$ cat src/rtl/gl_pkg.sv
// Shared rasterizer back-end types: fragment word layout, colour format, defaults.
package gl_pkg;

  localparam int unsigned RES_W_DEF = 640;
  localparam int unsigned RES_H_DEF = 480;

  localparam int unsigned FRAG_W = 96;
  localparam int unsigned X_W    = 10;
  localparam int unsigned Y_W    = 9;
  localparam int unsigned C_W    = 6;

  localparam int unsigned Y_LSB = 80;
  localparam int unsigned X_LSB = 64;
  localparam int unsigned R_LSB = 50;
  localparam int unsigned G_LSB = 42;
  localparam int unsigned B_LSB = 34;

  typedef struct packed {
    logic [C_W-1:0] r;
    logic [C_W-1:0] g;
    logic [C_W-1:0] b;
  } rgb666_t;

  typedef struct packed {
    logic [X_W-1:0] x;
    logic [Y_W-1:0] y;
    rgb666_t        rgb;
  } fragment_t;

  // Extract coordinate and colour fields from a raw FIFO word.
  function automatic fragment_t unpack_fragment(input logic [FRAG_W-1:0] w);
    fragment_t f;
    logic      unused_w;
    unused_w = ^w;  // remaining fields of the word carry nothing for this consumer
    f.x      = w[X_LSB +: X_W];
    f.y      = w[Y_LSB +: Y_W];
    f.rgb.r  = w[R_LSB +: C_W];
    f.rgb.g  = w[G_LSB +: C_W];
    f.rgb.b  = w[B_LSB +: C_W];
    return f;
  endfunction

endpackage

$ cat src/rtl/gl_fb_addr.sv
// Linear framebuffer address y*RES_W+x with an in-bounds flag (also used by scan-out).
module gl_fb_addr
  import gl_pkg::*;
#(
  parameter int unsigned RES_W     = RES_W_DEF,
  parameter int unsigned RES_H     = RES_H_DEF,
  parameter int unsigned X_BITS    = 10,
  parameter int unsigned Y_BITS    = 9,
  parameter int unsigned ADDR_BITS = 19
) (
  input  logic [X_BITS-1:0]    x,
  input  logic [Y_BITS-1:0]    y,
  output logic [ADDR_BITS-1:0] addr_c,
  output logic                 in_range_c
);

  // Unsigned address arithmetic; legal coordinates never exceed the address width.
  always_comb begin
    addr_c     = ADDR_BITS'(y) * ADDR_BITS'(RES_W) + ADDR_BITS'(x);
    in_range_c = (32'(x) < RES_W) && (32'(y) < RES_H);
  end

endmodule

$ cat src/rtl/gl_fragment_writer.sv
// Fragment FIFO consumer: pops, bounds-checks and writes pixels; full-screen clear.
module gl_fragment_writer
  import gl_pkg::*;
#(
  parameter int unsigned RES_W      = RES_W_DEF,
  parameter int unsigned RES_H      = RES_H_DEF,
  parameter int unsigned X_BITS     = 10,
  parameter int unsigned Y_BITS     = 9,
  parameter int unsigned ADDR_BITS  = 19,
  parameter int unsigned COLOR_BITS = 6
) (
  input  logic                    clk,
  input  logic                    rst_n,
  input  logic                    empty,
  output logic                    rd_en,
  input  logic [FRAG_W-1:0]       rd_data,
  output logic                    fifo_ready,
  input  logic                    clear_req,
  input  logic [3*COLOR_BITS-1:0] clear_color,
  output logic                    clear_done,
  output logic                    fb_we,
  output logic [ADDR_BITS-1:0]    fb_addr,
  output logic [3*COLOR_BITS-1:0] fb_data,
  input  logic                    fb_busy,
  output logic [31:0]             pixel_count,
  output logic [15:0]             drop_count
);

  localparam int unsigned RGB_W    = 3 * COLOR_BITS;
  localparam int unsigned PIXC_W   = 32;
  localparam int unsigned DROPC_W  = 16;
  localparam int unsigned N_PIX    = RES_W * RES_H;
  localparam logic [ADDR_BITS-1:0] LAST_ADDR = ADDR_BITS'(N_PIX - 1);

  typedef enum logic [1:0] {
    S_IDLE,
    S_LATCH,
    S_WRITE,
    S_CLEAR
  } state_e;

  state_e               state_q, state_d;
  logic                 rd_en_q, rd_en_d;
  logic                 fifo_ready_q, fifo_ready_d;
  logic                 clear_done_q, clear_done_d;
  logic                 fb_we_q, fb_we_d;
  logic [ADDR_BITS-1:0] fb_addr_q, fb_addr_d;
  logic [RGB_W-1:0]     fb_data_q, fb_data_d;
  logic [PIXC_W-1:0]    pixel_count_q, pixel_count_d;
  logic [DROPC_W-1:0]   drop_count_q, drop_count_d;

  fragment_t            frag_c;
  logic [ADDR_BITS-1:0] frag_addr_c;
  logic                 frag_ok_c;
  logic                 pop_ok_c;

  // Field extraction of the word presented by the FIFO.
  always_comb frag_c = unpack_fragment(rd_data);

  gl_fb_addr #(
    .RES_W    (RES_W),
    .RES_H    (RES_H),
    .X_BITS   (X_BITS),
    .Y_BITS   (Y_BITS),
    .ADDR_BITS(ADDR_BITS)
  ) u_fb_addr (
    .x         (X_BITS'(frag_c.x)),
    .y         (Y_BITS'(frag_c.y)),
    .addr_c    (frag_addr_c),
    .in_range_c(frag_ok_c)
  );

  // Next-state and registered-output logic; pops ahead on the way back to IDLE to keep 3 cycles/fragment.
  always_comb begin
    state_d       = state_q;
    rd_en_d       = 1'b0;
    clear_done_d  = 1'b0;
    fb_we_d       = fb_we_q;
    fb_addr_d     = fb_addr_q;
    fb_data_d     = fb_data_q;
    pixel_count_d = pixel_count_q;
    drop_count_d  = drop_count_q;
    pop_ok_c      = !empty && !clear_req;

    case (state_q)
      S_IDLE: begin
        if (rd_en_q) begin
          state_d = S_LATCH;
        end else if (clear_req) begin
          state_d   = S_CLEAR;
          fb_we_d   = 1'b1;
          fb_addr_d = '0;
          fb_data_d = clear_color;
        end else if (!empty) begin
          rd_en_d = 1'b1;
        end
      end
      S_LATCH: begin
        if (frag_ok_c) begin
          state_d   = S_WRITE;
          fb_we_d   = 1'b1;
          fb_addr_d = frag_addr_c;
          fb_data_d = RGB_W'(frag_c.rgb);
        end else begin
          state_d = S_IDLE;
          rd_en_d = pop_ok_c;
          if (drop_count_q != '1) drop_count_d = drop_count_q + DROPC_W'(1);
        end
      end
      S_WRITE: begin
        if (!fb_busy) begin
          state_d       = S_IDLE;
          fb_we_d       = 1'b0;
          pixel_count_d = pixel_count_q + PIXC_W'(1);
          rd_en_d       = pop_ok_c;
        end
      end
      S_CLEAR: begin
        if (!fb_busy) begin
          if (fb_addr_q == LAST_ADDR) begin
            state_d      = S_IDLE;
            fb_we_d      = 1'b0;
            clear_done_d = 1'b1;
          end else begin
            fb_addr_d = fb_addr_q + ADDR_BITS'(1);
            fb_data_d = clear_color;
          end
        end
      end
      default: state_d = S_IDLE;
    endcase

    fifo_ready_d = (state_d != S_CLEAR);
  end

  // State and output registers.
  always_ff @(posedge clk or negedge rst_n) begin
    if (!rst_n) begin
      state_q       <= S_IDLE;
      rd_en_q       <= 1'b0;
      fifo_ready_q  <= 1'b0;
      clear_done_q  <= 1'b0;
      fb_we_q       <= 1'b0;
      fb_addr_q     <= '0;
      fb_data_q     <= '0;
      pixel_count_q <= '0;
      drop_count_q  <= '0;
    end else begin
      state_q       <= state_d;
      rd_en_q       <= rd_en_d;
      fifo_ready_q  <= fifo_ready_d;
      clear_done_q  <= clear_done_d;
      fb_we_q       <= fb_we_d;
      fb_addr_q     <= fb_addr_d;
      fb_data_q     <= fb_data_d;
      pixel_count_q <= pixel_count_d;
      drop_count_q  <= drop_count_d;
    end
  end

  assign rd_en       = rd_en_q;
  assign fifo_ready  = fifo_ready_q;
  assign clear_done  = clear_done_q;
  assign fb_we       = fb_we_q;
  assign fb_addr     = fb_addr_q;
  assign fb_data     = fb_data_q;
  assign pixel_count = pixel_count_q;
  assign drop_count  = drop_count_q;

endmodule

$ cat config.mk
export PLATFORM = asap7
export DESIGN_NAME = gl_fragment_writer
export DESIGN_NICKNAME = d
export VERILOG_FILES = /design/src/rtl/gl_pkg.sv /design/src/rtl/gl_fb_addr.sv /design/src/rtl/gl_fragment_writer.sv
export SDC_FILE = /design/constraint.sdc
export NUM_CORES = 1
export LEC_CHECK = 0
export BUFFER_PORTS_ARGS = -buffer_cell BUFx2_ASAP7_75t_R
export CORE_MARGIN = 1
export CORE_UTILIZATION = 40
export CORNER = BC
export CTS_CLUSTER_SIZE = 24
export DETAILED_ROUTE_END_ITERATION = 12
export GPL_ROUTABILITY_DRIVEN = 0
export PLACE_DENSITY = 0.65
export SETUP_SLACK_MARGIN = 40.0
export SLEW_MARGIN = 10
export SYNTH_ARGS = -nofsm -noshare
export SYNTH_HDL_FRONTEND = slang
export SYNTH_SLANG_ARGS = --single-unit
$ cat constraint.sdc
# times in ps, capacitances in fF
create_clock -name clk -period 340 [get_ports clk]
set_input_delay 51 -clock clk [delete_from_list [all_inputs] [get_ports clk]]
set_output_delay 51 -clock clk [all_outputs]
set_load 5 [all_outputs]
==> impl_metrics.env, run 1 <==
export IMPL_core_area_sq_um=213
export IMPL_top_layer="M5"
export IMPL_via_count=6759
export IMPL_die_x_microns=16.7
export IMPL_reg2reg_depth=9
export IMPL_layout_min_cycle_time_ps=302
export IMPL_synth_compound_area_share_pct=17.9
export IMPL_grt_pass1_vias=6053
export IMPL_placed_cells=975
export IMPL_slew_headroom_pct=23.8
export IMPL_fill_cells=1197
export IMPL_setup_viol=0
export IMPL_maxSlewViolCount=0
export IMPL_switching_share_pct=44.7
export IMPL_power_switching_uw=872
export IMPL_wl_m3_microns=890
export IMPL_cts_root_buffer="BUFx4"
export IMPL_stdcell_count=1004
export IMPL_ys_types=35
export IMPL_p_per_area_nw_per_um2=18300
export IMPL_hold_violations=0
export IMPL_drt_antenna_violating_nets=0
export IMPL_max_freq_ghz=3.31
export IMPL_final_common_cell="BUFx2"
export IMPL_drive_gt1_share_pct=37.7
export IMPL_cts_tree="built"
export IMPL_synth_ff_latch_count=91
export IMPL_ys_seq_area_share_pct=39.9
export IMPL_tightest_slew_ps=244
export IMPL_h_tree_depth=3
export IMPL_clock_latency_ps=50
export IMPL_skew_ps=4.54
export IMPL_synth_top_area_share_pct=39.9
export IMPL_wl_m2_microns=790
export IMPL_worstPathArrival_ps=337
export IMPL_area_growth_pct=23.5
export IMPL_clock_path_buffers=2
export IMPL_grt_overflow=0
export IMPL_p_clk_share_pct=12.9
export IMPL_top_level_ports=208
export IMPL_nets=1014
export IMPL_start_util_pct=40.5
export IMPL_drtPass1Iterations=4
export IMPL_grt_max_degree=92
export IMPL_setup_tns_ps=0
export IMPL_ys_warnings_count=1
export IMPL_internal_power_mw=1.08
export IMPL_drt_total_wl_microns=1930
export IMPL_placed_area_sq_um=103
export IMPL_startpoint_type="flip-flop"
export IMPL_worstPathMaxFanout=4
export IMPL_synth_comb_area_leader="simple AND/OR/NAND/NOR gates"
export IMPL_hold_buffers=0
export IMPL_post_drt_via_cell_ratio=6.73
export IMPL_timing_rr_start="pixel_count[4]$_DFFE_PN0P_"
export IMPL_syn_inst=648
export IMPL_rows=54
export IMPL_clock_sinks=91
export IMPL_die_h_microns=16.7
export IMPL_grt_use_total_pct=8.12
export IMPL_synthSimpleGateAreaFrac_pct=21.6
export IMPL_critPathRequiredTime_ps=375
export IMPL_fin_ws_ps=38.0
export IMPL_comb_power_share_pct=56.9
export IMPL_min_path_type="in2async"
export IMPL_yosys_top_cells_area="DFFASRHQNx1 40%, XNOR2x2 9.1%, INVx1 6.0%, OR3x1 5.9%, AO21x1 5.0%"
export IMPL_dr_wl_m4_microns=166
export IMPL_cap_violations=0
export IMPL_fin_area_sq_um=107
export IMPL_yosysTopAreaCell="DFFASRHQNx1"
export IMPL_dp_slack_ps=17.3
export IMPL_post_route_period_util_pct=88.8
export IMPL_reg2reg_slack_ps=38
export IMPL_antennaDiodeCount=0
export IMPL_grt_pass1_wl_microns=2970
export IMPL_drc_errors=0
export IMPL_r2r_end="pixel_count[29]$_DFFE_PN0P_"
export IMPL_vdd_drop_max_uv=4810
export IMPL_place_hpwl_microns=1410
export IMPL_cts_buffers=9
export IMPL_p_seq_share_pct=30.2
export IMPL_final_cell_mix="148 x BUFx2, 118 x INVx1, 91 x DFFASRHQNx1, 91 x TIEHIx1, 58 x OR3x1"
export IMPL_die_area_sq_um=279
export IMPL_p_leak_nw=57.9
export IMPL_wire_per_inst_microns=1.92
export IMPL_cp_startpoint="pixel_count[4]$_DFFE_PN0P_"
export IMPL_syn_area_sq_um=86.4
export IMPL_io_buffers=148
export IMPL_rsz0062_at_grt="true"
export IMPL_cp_end_kind="flip-flop"
export IMPL_path_clk_slew_ps=22
export IMPL_yosys_area_share_xor_xnor_pct=10.8
export IMPL_critical_path_class="reg2reg"
export IMPL_synth_fa_ha_area_share_pct=1.16
export IMPL_status="finished clean"
export IMPL_dr_first_iter_drc_count=164
export IMPL_avgSynthCellArea_sq_um=0.133
cell usage after synthesis:
master,instances
AND2x2,15
AND3x1,28
AND4x1,8
AND5x1,1
AO211x2,1
AO21x1,49
AO221x1,3
AO22x1,9
AO31x2,2
AO32x1,11
AOI21x1,9
AOI22x1,3
BUFx2,31
DFFASRHQNx1,91
FAx1,3
INVx1,118
MAJx2,3
NAND2x1,15
NAND3x1,1
NOR2x1,16
NOR3x1,4
OA211x2,6
OA21x2,37
OA22x2,1
OA31x2,1
OAI21x1,8
OAI22x1,2
OR2x2,25
OR3x1,58
OR4x1,22
OR5x1,8
TIEHIx1,1
XNOR2x1,2
XNOR2x2,49
XOR2x2,7
layer usage:
layer,vias up,GRT usage (%)
M7,-,0
M6,0,0
M5,0,2.91
M4,87,1.98
M3,377,15.2
M2,3732,19.9
M1,2563,-
repair_timing:
action | in CTS | in global routing
endpoints found under the hold margin | 0 | 0
resized for setup | 4 | 0
setup buffers | 8 | 5
endpoints found under the setup margin | 30 | 4
cloned | 0 | 1
pin swaps | 8 | 5
worst max path at each step:
stage | to | slack [ps] | depth (start not counted)
floorplan | pixel_count[31]$_DFFE_PN0P_ | 25 | 8
global placement | pixel_count[31]$_DFFE_PN0P_ | 19 | 9
detailed placement | pixel_count[31]$_DFFE_PN0P_ | 17 | 9
CTS | pixel_count[31]$_DFFE_PN0P_ | 34 | 8
global route | pixel_count[29]$_DFFE_PN0P_ | 32 | 9
finish | pixel_count[29]$_DFFE_PN0P_ | 38 | 9
power by group through the flow:
stage	Clock, mW	Combinational, mW	Sequential [mW]
floorplan	0	0.862	0.594
global placement	0	1.07	0.603
detailed placement	0	1.07	0.604
CTS	0.254	1.10	0.589
global route	0.266	1.15	0.598
finish	0.251	1.11	0.590
through the flow:
| step | util (%) | hold WS [ps] | power, mW |
|---|---|---|---|
| 2_1_floorplan | - | 34.1 | 1.46 |
| 5_1_grt | 50.0 | 5.42 | 2.02 |
| 3_5_place_dp | 48.4 | 39.6 | 1.68 |
| 6_report | 50.0 | 5.31 | 1.95 |
| 3_3_place_gp | 48.4 | 39.1 | 1.68 |
| 4_1_cts | 49.7 | 11.5 | 1.95 |
cells by family (layout without fill, tap and decap cells):
| family | after synthesis | in the layout |
|---|---|---|
| adder cells (fa/ha/maj) | 6 | 6 |
| XOR/XNOR | 58 | 58 |
| AO/OA/AOI/OAI | 142 | 143 |
| flip-flops | 91 | 91 |
| other | 1 | 91 |
| AND/OR/NAND/NOR | 201 | 201 |
| buffers and inverters | 149 | 306 |
cell type report:
type	count	area (sq um)	area share (%)
tie	91	3.98	3.73
multi-input combinational	408	44.9	42.1
inverter	118	5.16	4.84
timing repair buffer	173	13.1	12.2
clock buffer	11	1.33	1.24
sequential	91	34.5	32.3
clock inverter	4	0.598	0.560
tap	108	3.15	2.95
worst max-delay path: stages (launching register included):
cell         delay (ps)
DFFASRHQNx1          45
OR4x1                28
OR5x1                35
OR5x1                31
OR5x1                38
OR5x1                36
OR4x1                33
BUFx3                17
OAI21x1               8
AND2x2               15
sequential cells by signal, summed over array words and instances (netlist names):
register,cells
clear_done,1
drop_count,16
fb_addr,19
fb_data,18
fb_we,1
fifo_ready,1
pixel_count,32
rd_en,1
state_q,2
Note: power is estimated with default switching activity, not from simulation.
==> run 2: changes to the inputs <==
CAP_MARGIN = 10   (was unset)
CORE_UTILIZATION = 53   (was 40)
PLACE_DENSITY = 0.81   (was 0.65)
==> run 2 against run 1 <==
  * Combinational power about the same
  * Sequential power hardly changed
  * Maximum frequency rose by 0.37%
  * Clock power increased by 2%
  * Hold slack better by 1.3 ps
  * Clock skew fell by 0.50 ps
  * Non-clock buffer count stayed put
  * Routed wire length is 0.88% lower
  * Worst setup slack gained 1.1 ps
  * Register-to-register slack hardly changed
  * Cell area is 0.25% lower
  * Utilization grew 18 points
  * Critical path type unchanged
==> impl_metrics.env, run 2 (synthesized netlist as in run 1, its figures left out) <==
export IMPL_die_x_microns=14.8
export IMPL_hold_violations=0
export IMPL_p_clk_share_pct=13.0
export IMPL_seq_area_sq_um=34.5
export IMPL_dr_wl_m4_microns=249
export IMPL_cts_tree="built"
export IMPL_layout_min_cycle_time_ps=301
export IMPL_place_hpwl_microns=1420
export IMPL_cts_root_buffer="BUFx4"
export IMPL_start_util_pct=54.8
export IMPL_worstPathArrival_ps=336
export IMPL_setup_viol=0
export IMPL_max_freq_ghz=3.32
export IMPL_comb_power_share_pct=57.1
export IMPL_cts_buffers=9
export IMPL_wl_m2_microns=647
export IMPL_grt_pass1_wl_microns=2950
export IMPL_die_area_sq_um=218
export IMPL_clock_path_buffers=2
export IMPL_wire_per_inst_microns=1.93
export IMPL_slew_headroom_pct=24.2
export IMPL_multi_input_area_sq_um=45.0
export IMPL_internal_power_mw=1.10
export IMPL_final_common_cell="BUFx2"
export IMPL_dr_first_iter_drc_count=165
export IMPL_final_cell_mix="149 x BUFx2, 118 x INVx1, 91 x DFFASRHQNx1, 91 x TIEHIx1, 57 x OR3x1"
export IMPL_drt_antenna_violating_nets=0
export IMPL_hold_buffers=0
export IMPL_area_growth_pct=23.2
export IMPL_power_switching_uw=872
export IMPL_wl_m3_microns=928
export IMPL_switching_share_pct=44.1
export IMPL_drtPass1Iterations=4
export IMPL_grt_pass1_vias=6285
export IMPL_grt_max_degree=92
export IMPL_tightest_slew_ps=243
export IMPL_worstPathMaxFanout=4
export IMPL_nets=1014
export IMPL_critical_path_class="reg2reg"
export IMPL_drt_total_wl_microns=1910
export IMPL_critPathRequiredTime_ps=375
export IMPL_cp_end_kind="flip-flop"
export IMPL_rows=46
export IMPL_timing_rr_start="pixel_count[3]$_DFFE_PN0P_"
export IMPL_grt_overflow=0
export IMPL_p_per_area_nw_per_um2=18500
export IMPL_post_drt_via_cell_ratio=6.94
export IMPL_status="finished clean"
export IMPL_p_seq_share_pct=29.9
export IMPL_skew_ps=4.04
export IMPL_io_buffers=148
export IMPL_die_h_microns=14.8
export IMPL_stdcell_count=989
export IMPL_fin_area_sq_um=106
export IMPL_startpoint_type="flip-flop"
export IMPL_hold_slack_ps=6.57
export IMPL_vdd_drop_max_uv=5140
export IMPL_placed_cells=957
export IMPL_largest_register_ffs=32
export IMPL_r2r_end="pixel_count[30]$_DFFE_PN0P_"
export IMPL_via_count=6866
export IMPL_antennaDiodeCount=0
export IMPL_min_path_type="in2async"
export IMPL_clock_latency_ps=50
export IMPL_reg2reg_slack_ps=39
export IMPL_h_tree_depth=3
export IMPL_cp_endpoint="pixel_count[30]$_DFFE_PN0P_"
export IMPL_rsz0062_at_grt="true"
export IMPL_post_route_period_util_pct=88.5
export IMPL_cp_startpoint="pixel_count[3]$_DFFE_PN0P_"
export IMPL_reg2reg_depth=8
export IMPL_placed_area_sq_um=103
export IMPL_path_clk_slew_ps=23
export IMPL_maxSlewViolCount=0
export IMPL_setup_tns_ps=0
export IMPL_clock_sinks=91
export IMPL_core_area_sq_um=158
export IMPL_drive_gt1_share_pct=38.0
export IMPL_grt_use_total_pct=10.4
export IMPL_cap_violations=0
export IMPL_drc_errors=0
export IMPL_p_leak_nw=58.0
export IMPL_top_level_ports=208
export IMPL_fill_cells=826
run 2: routing by layer:
layer	part of all wire (%)	vias to the layer above	global-route usage [%]
M1	-	2565	-
M2	34	3694	23.7
M3	49	518	21.2
M4	13	89	3.01
M5	4.3	0	2.92
M6	0	0	0
M7	0	-	0
run 2: through the flow:
step	setup WS [ps]	power [mW]	util, %
3_3_place_gp	15.6	1.66	65.1
6_report	39.1	1.97	67.5
4_1_cts	30.2	1.94	66.9
5_1_grt	32.8	2.03	67.5
2_1_floorplan	25.4	1.46	-
3_5_place_dp	12.9	1.67	65.1
run 2: final cells by class:
class,count,share of cell area (%)
Clock buffer,12,1.37
Clock inverter,4,0.534
Inverter,118,4.85
Multi-Input combinational cell,408,42.3
Sequential cell,91,32.4
Tap cell,92,2.52
Tie cell,91,3.74
Timing Repair Buffer,173,12.3
run 2: power by group through the flow:
stage	Combinational (mW)	Sequential [mW]	Clock (mW)
4_1_cts	1.10	0.588	0.259
6_report	1.13	0.590	0.257
2_1_floorplan	0.862	0.594	0
5_1_grt	1.17	0.596	0.272
3_5_place_dp	1.07	0.602	0
3_3_place_gp	1.05	0.600	0
run 2: worst min-delay path by stage:
stage                                   to  slack [ps]  cells past startpoint
2_1_floorplan         clear_done$_DFF_PN0_          34                      0
3_3_place_gp             fb_we$_DFFE_PN0P_          39                      1
3_5_place_dp             fb_we$_DFFE_PN0P_          39                      1
4_1_cts                    rd_en$_DFF_PN0_          14                      3
5_1_grt        pixel_count[21]$_DFFE_PN0P_          13                      2
6_report       pixel_count[21]$_DFFE_PN0P_           7                      2
run 2: timing repair:
item / CTS / global route
setup buffers: 7 / 8
endpoints found under the setup margin: 27 / 25
resized for setup: 8 / 0
cloned: 0 / 1
pin swaps: 7 / 9
run 2: worst max-delay path, stage by stage (launching register included):
cell and delay [ps]:
DFFASRHQNx1 45, OR4x1 28, OR5x1 35, OR5x1 31
OR5x1 38, OR5x1 37, OR4x1 33, OR3x1 27
XNOR2x1 11
==> run 3: changes to the inputs <==
SYNTH_HIERARCHICAL = 1   (was unset)
SYNTH_MINIMUM_KEEP_SIZE = 0   (was unset)
==> run 3 against run 2 <==
  * Clock skew up 0.31 ps
  * Sequential share of layout area up 0.31 points
  * Sequential power up 8.0%
  * Synthesized cell count down 2.6%
  * Utilization down 2.6 points
  * Cell area down 0.96%
  * Combinational power about the same
  * Critical endpoint is now fb_addr[17]$_DFFE_PN0P_
==> impl_metrics.env, run 3 <==
export IMPL_grt_use_total_pct=10.4
export IMPL_critPathRequiredTime_ps=376
export IMPL_nets=977
export IMPL_ys_warnings_count=33
export IMPL_dp_slack_ps=-4.33
export IMPL_postCtsSetupRepairBufs=0
export IMPL_core_area_sq_um=162
export IMPL_grt_pass1_vias=6381
export IMPL_hold_slack_ps=12.8
export IMPL_die_h_microns=14.8
export IMPL_p_total_mw=2.03
export IMPL_dr_first_iter_drc_count=205
export IMPL_top_level_ports=208
export IMPL_cts_root_buffer="BUFx4"
export IMPL_drc_errors=0
export IMPL_post_route_period_util_pct=86.3
export IMPL_yosys_top_cells_area="DFFASRHQNx1 39%, XNOR2x2 8.4%, INVx1 5.5%, AND2x2 4.0%, OR3x1 3.9%"
export IMPL_tightest_slew_ps=160
export IMPL_synthTopCellsByCount="109 x INVx1, 91 x DFFASRHQNx1, 46 x XNOR2x2"
export IMPL_syn_area_sq_um=87.4
export IMPL_largest_register_ffs=32
export IMPL_rsz0062_at_grt="false"
export IMPL_p_leak_nw=54.8
export IMPL_synth_ff_type="DFFASRHQNx1"
export IMPL_syn_inst=631
export IMPL_cap_violations=0
export IMPL_final_cell_mix="148 x BUFx2, 109 x INVx1, 91 x DFFASRHQNx1, 91 x TIEHIx1, 46 x XNOR2x2"
export IMPL_h_tree_depth=3
export IMPL_synthArstFlopShare_pct=100
export IMPL_yosysTopAreaCell="DFFASRHQNx1"
export IMPL_path_buf_inv=1
export IMPL_fin_area_sq_um=105
export IMPL_hold_violations=0
export IMPL_startpoint_type="input pin"
export IMPL_clock_latency_ps=49
export IMPL_fin_util_pct=64.9
export IMPL_start_util_pct=53.8
export IMPL_place_hpwl_microns=1460
export IMPL_cpMostUsedCell="XNOR2x2"
export IMPL_slew_headroom_pct=49.9
export IMPL_min_path_type="in2reg"
export IMPL_die_area_sq_um=220
export IMPL_grt_max_degree=44
export IMPL_area_growth_pct=20.6
export IMPL_grt_use_m3_pct=20.6
export IMPL_critical_path_class="in2reg"
export IMPL_synth_top_area_share_pct=39.5
export IMPL_status="finished clean"
export IMPL_fin_ws_ps=46.7
export IMPL_synth_fa_ha_area_share_pct=1.00
export IMPL_cts_tree="built"
export IMPL_drive_gt1_share_pct=38.5
export IMPL_ctsResizeCount=0
export IMPL_vdd_drop_max_uv=4570
export IMPL_synthSimpleGateAreaFrac_pct=19.4
export IMPL_grt_overflow=0
export IMPL_crit_path_top_delay_cell="XNOR2x2"
export IMPL_skew_ps=4.35
export IMPL_p_per_area_nw_per_um2=19300
export IMPL_wire_per_inst_microns=1.97
export IMPL_setup_viol=0
export IMPL_crit_family="XOR/XNOR gates"
export IMPL_m4_usage_pct=2.47
export IMPL_yosys_area_share_xor_xnor_pct=11.7
export IMPL_via_count=6755
export IMPL_worstPathMaxFanout=3
export IMPL_crit_chain="BUFx2, XOR2x2, AND2x4, FAx1, XNOR2x2, XNOR2x2, XNOR2x2, NOR3x1, AND3x4, AND3x4, XNOR2x1, AO32x1, AO211x2"
export IMPL_final_common_cell="BUFx2"
export IMPL_drtPass1Iterations=4
export IMPL_crit_path_max_incr_delay_ps=32
export IMPL_worstPathArrival_ps=329
export IMPL_drt_total_wl_microns=1880
export IMPL_post_drt_via_cell_ratio=7.08
export IMPL_maxSlewViolCount=0
export IMPL_rows=47
export IMPL_placed_area_sq_um=103
export IMPL_max_freq_ghz=3.41
export IMPL_io_buffers=148
export IMPL_fill_cells=843
export IMPL_layout_min_cycle_time_ps=293
export IMPL_avgSynthCellArea_sq_um=0.139
export IMPL_top_usage_layer="M2"
export IMPL_synth_most_common_cell="INVx1"
export IMPL_cp_end_kind="flip-flop"
export IMPL_hold_buffers=0
export IMPL_path_clk_slew_ps=21
export IMPL_synth_comb_area_leader="simple AND/OR/NAND/NOR gates"
export IMPL_grt_util_m2_pct=23.1
export IMPL_clock_sinks=91
export IMPL_antennaDiodeCount=0
export IMPL_clock_path_buffers=2
export IMPL_grt_pass1_wl_microns=3060
export IMPL_drt_antenna_violating_nets=0
export IMPL_synth_ff_latch_count=91
export IMPL_die_x_microns=14.8
export IMPL_cts_buffers=9
export IMPL_ys_seq_area_share_pct=39.5
export IMPL_ys_types=39
export IMPL_synth_compound_area_share_pct=18.8
## run 3: cell count changes after synthesis, sizes merged, moves of 4 or more
cell   delta
AND2     +25
BUF      +13
OA21      -4
XNOR2     +6
AO221    +16
OR3      -19
OR2      -17
INV       -9
AND3     -15
AO32      +8
OAI22     +6
OR5       +7
AO21     -29
## run 3: cell type report
type	instances	area (sq um)	area share, %
Multi-Input combinational cell	386	44.8	42.5
Sequential cell	91	34.5	32.7
Timing Repair Buffer	167	12.6	11.9
Inverter	109	4.77	4.52
Tie cell	91	3.98	3.78
Tap cell	94	2.74	2.60
Clock buffer	14	1.85	1.76
Clock inverter	2	0.175	0.166
## run 3: final timing paths
| check | endpoint | slack (ps) | cells past startpoint | start |
|---|---|---|---|---|
| max in group asynchronous | pixel_count[16]$_DFFE_PN0P_ | 224 | 2 | rst_n |
| worst max register to register | pixel_count[31]$_DFFE_PN0P_ | 59 | 6 | pixel_count[2]$_DFFE_PN0P_ |
| worst min register to register | drop_count[15]$_DFFE_PN0P_ | 39 | 1 | drop_count[15]$_DFFE_PN0P_ |
| min in group asynchronous | pixel_count[17]$_DFFE_PN0P_ | 19 | 1 | rst_n |
| worst max-delay path | fb_addr[17]$_DFFE_PN0P_ | 47 | 13 | rd_data[81] |
| worst min-delay path | rd_en$_DFF_PN0_ | 13 | 3 | empty |
## run 3: logic make-up (layout without fill, tap and decap cells)
logic type | Yosys count | in the layout
AND/OR/NAND/NOR | 180 | 180
buffers and inverters | 153 | 292
AO/OA/AOI/OAI | 138 | 138
flip-flops | 91 | 91
XOR/XNOR | 63 | 63
adder cells (fa/ha/maj) | 5 | 5
other | 1 | 91
## run 3: worst reg2reg max path, stage by stage, from the launching register on
cell and delay, ps:
DFFASRHQNx1 54, OR4x1 29, OR5x1 45, OR5x1 55
BUFx3 31, OR5x1 43, XNOR2x1 10
## run 3: stage by stage
step                      cells  TNS, ps
after floorplan             721   -0.449
after global placement      938        0
after detailed placement    938    -4.70
after CTS                   954        0
after global routing        954        0
final                       954        0
## run 3: layer usage
layer	wire length (microns)	vias up
M2	599	3529
M4	234	122
M6	0	0
M5	122	0
M1	-	2493
M3	923	611
M7	0	-
## run 3: power breakdown
group          leakage (nW)  switching (mW)  internal, mW  total, mW
registers              10.6           0.101         0.535      0.637
logic                  42.6           0.632         0.486       1.12
clock network          1.65           0.135         0.139      0.275
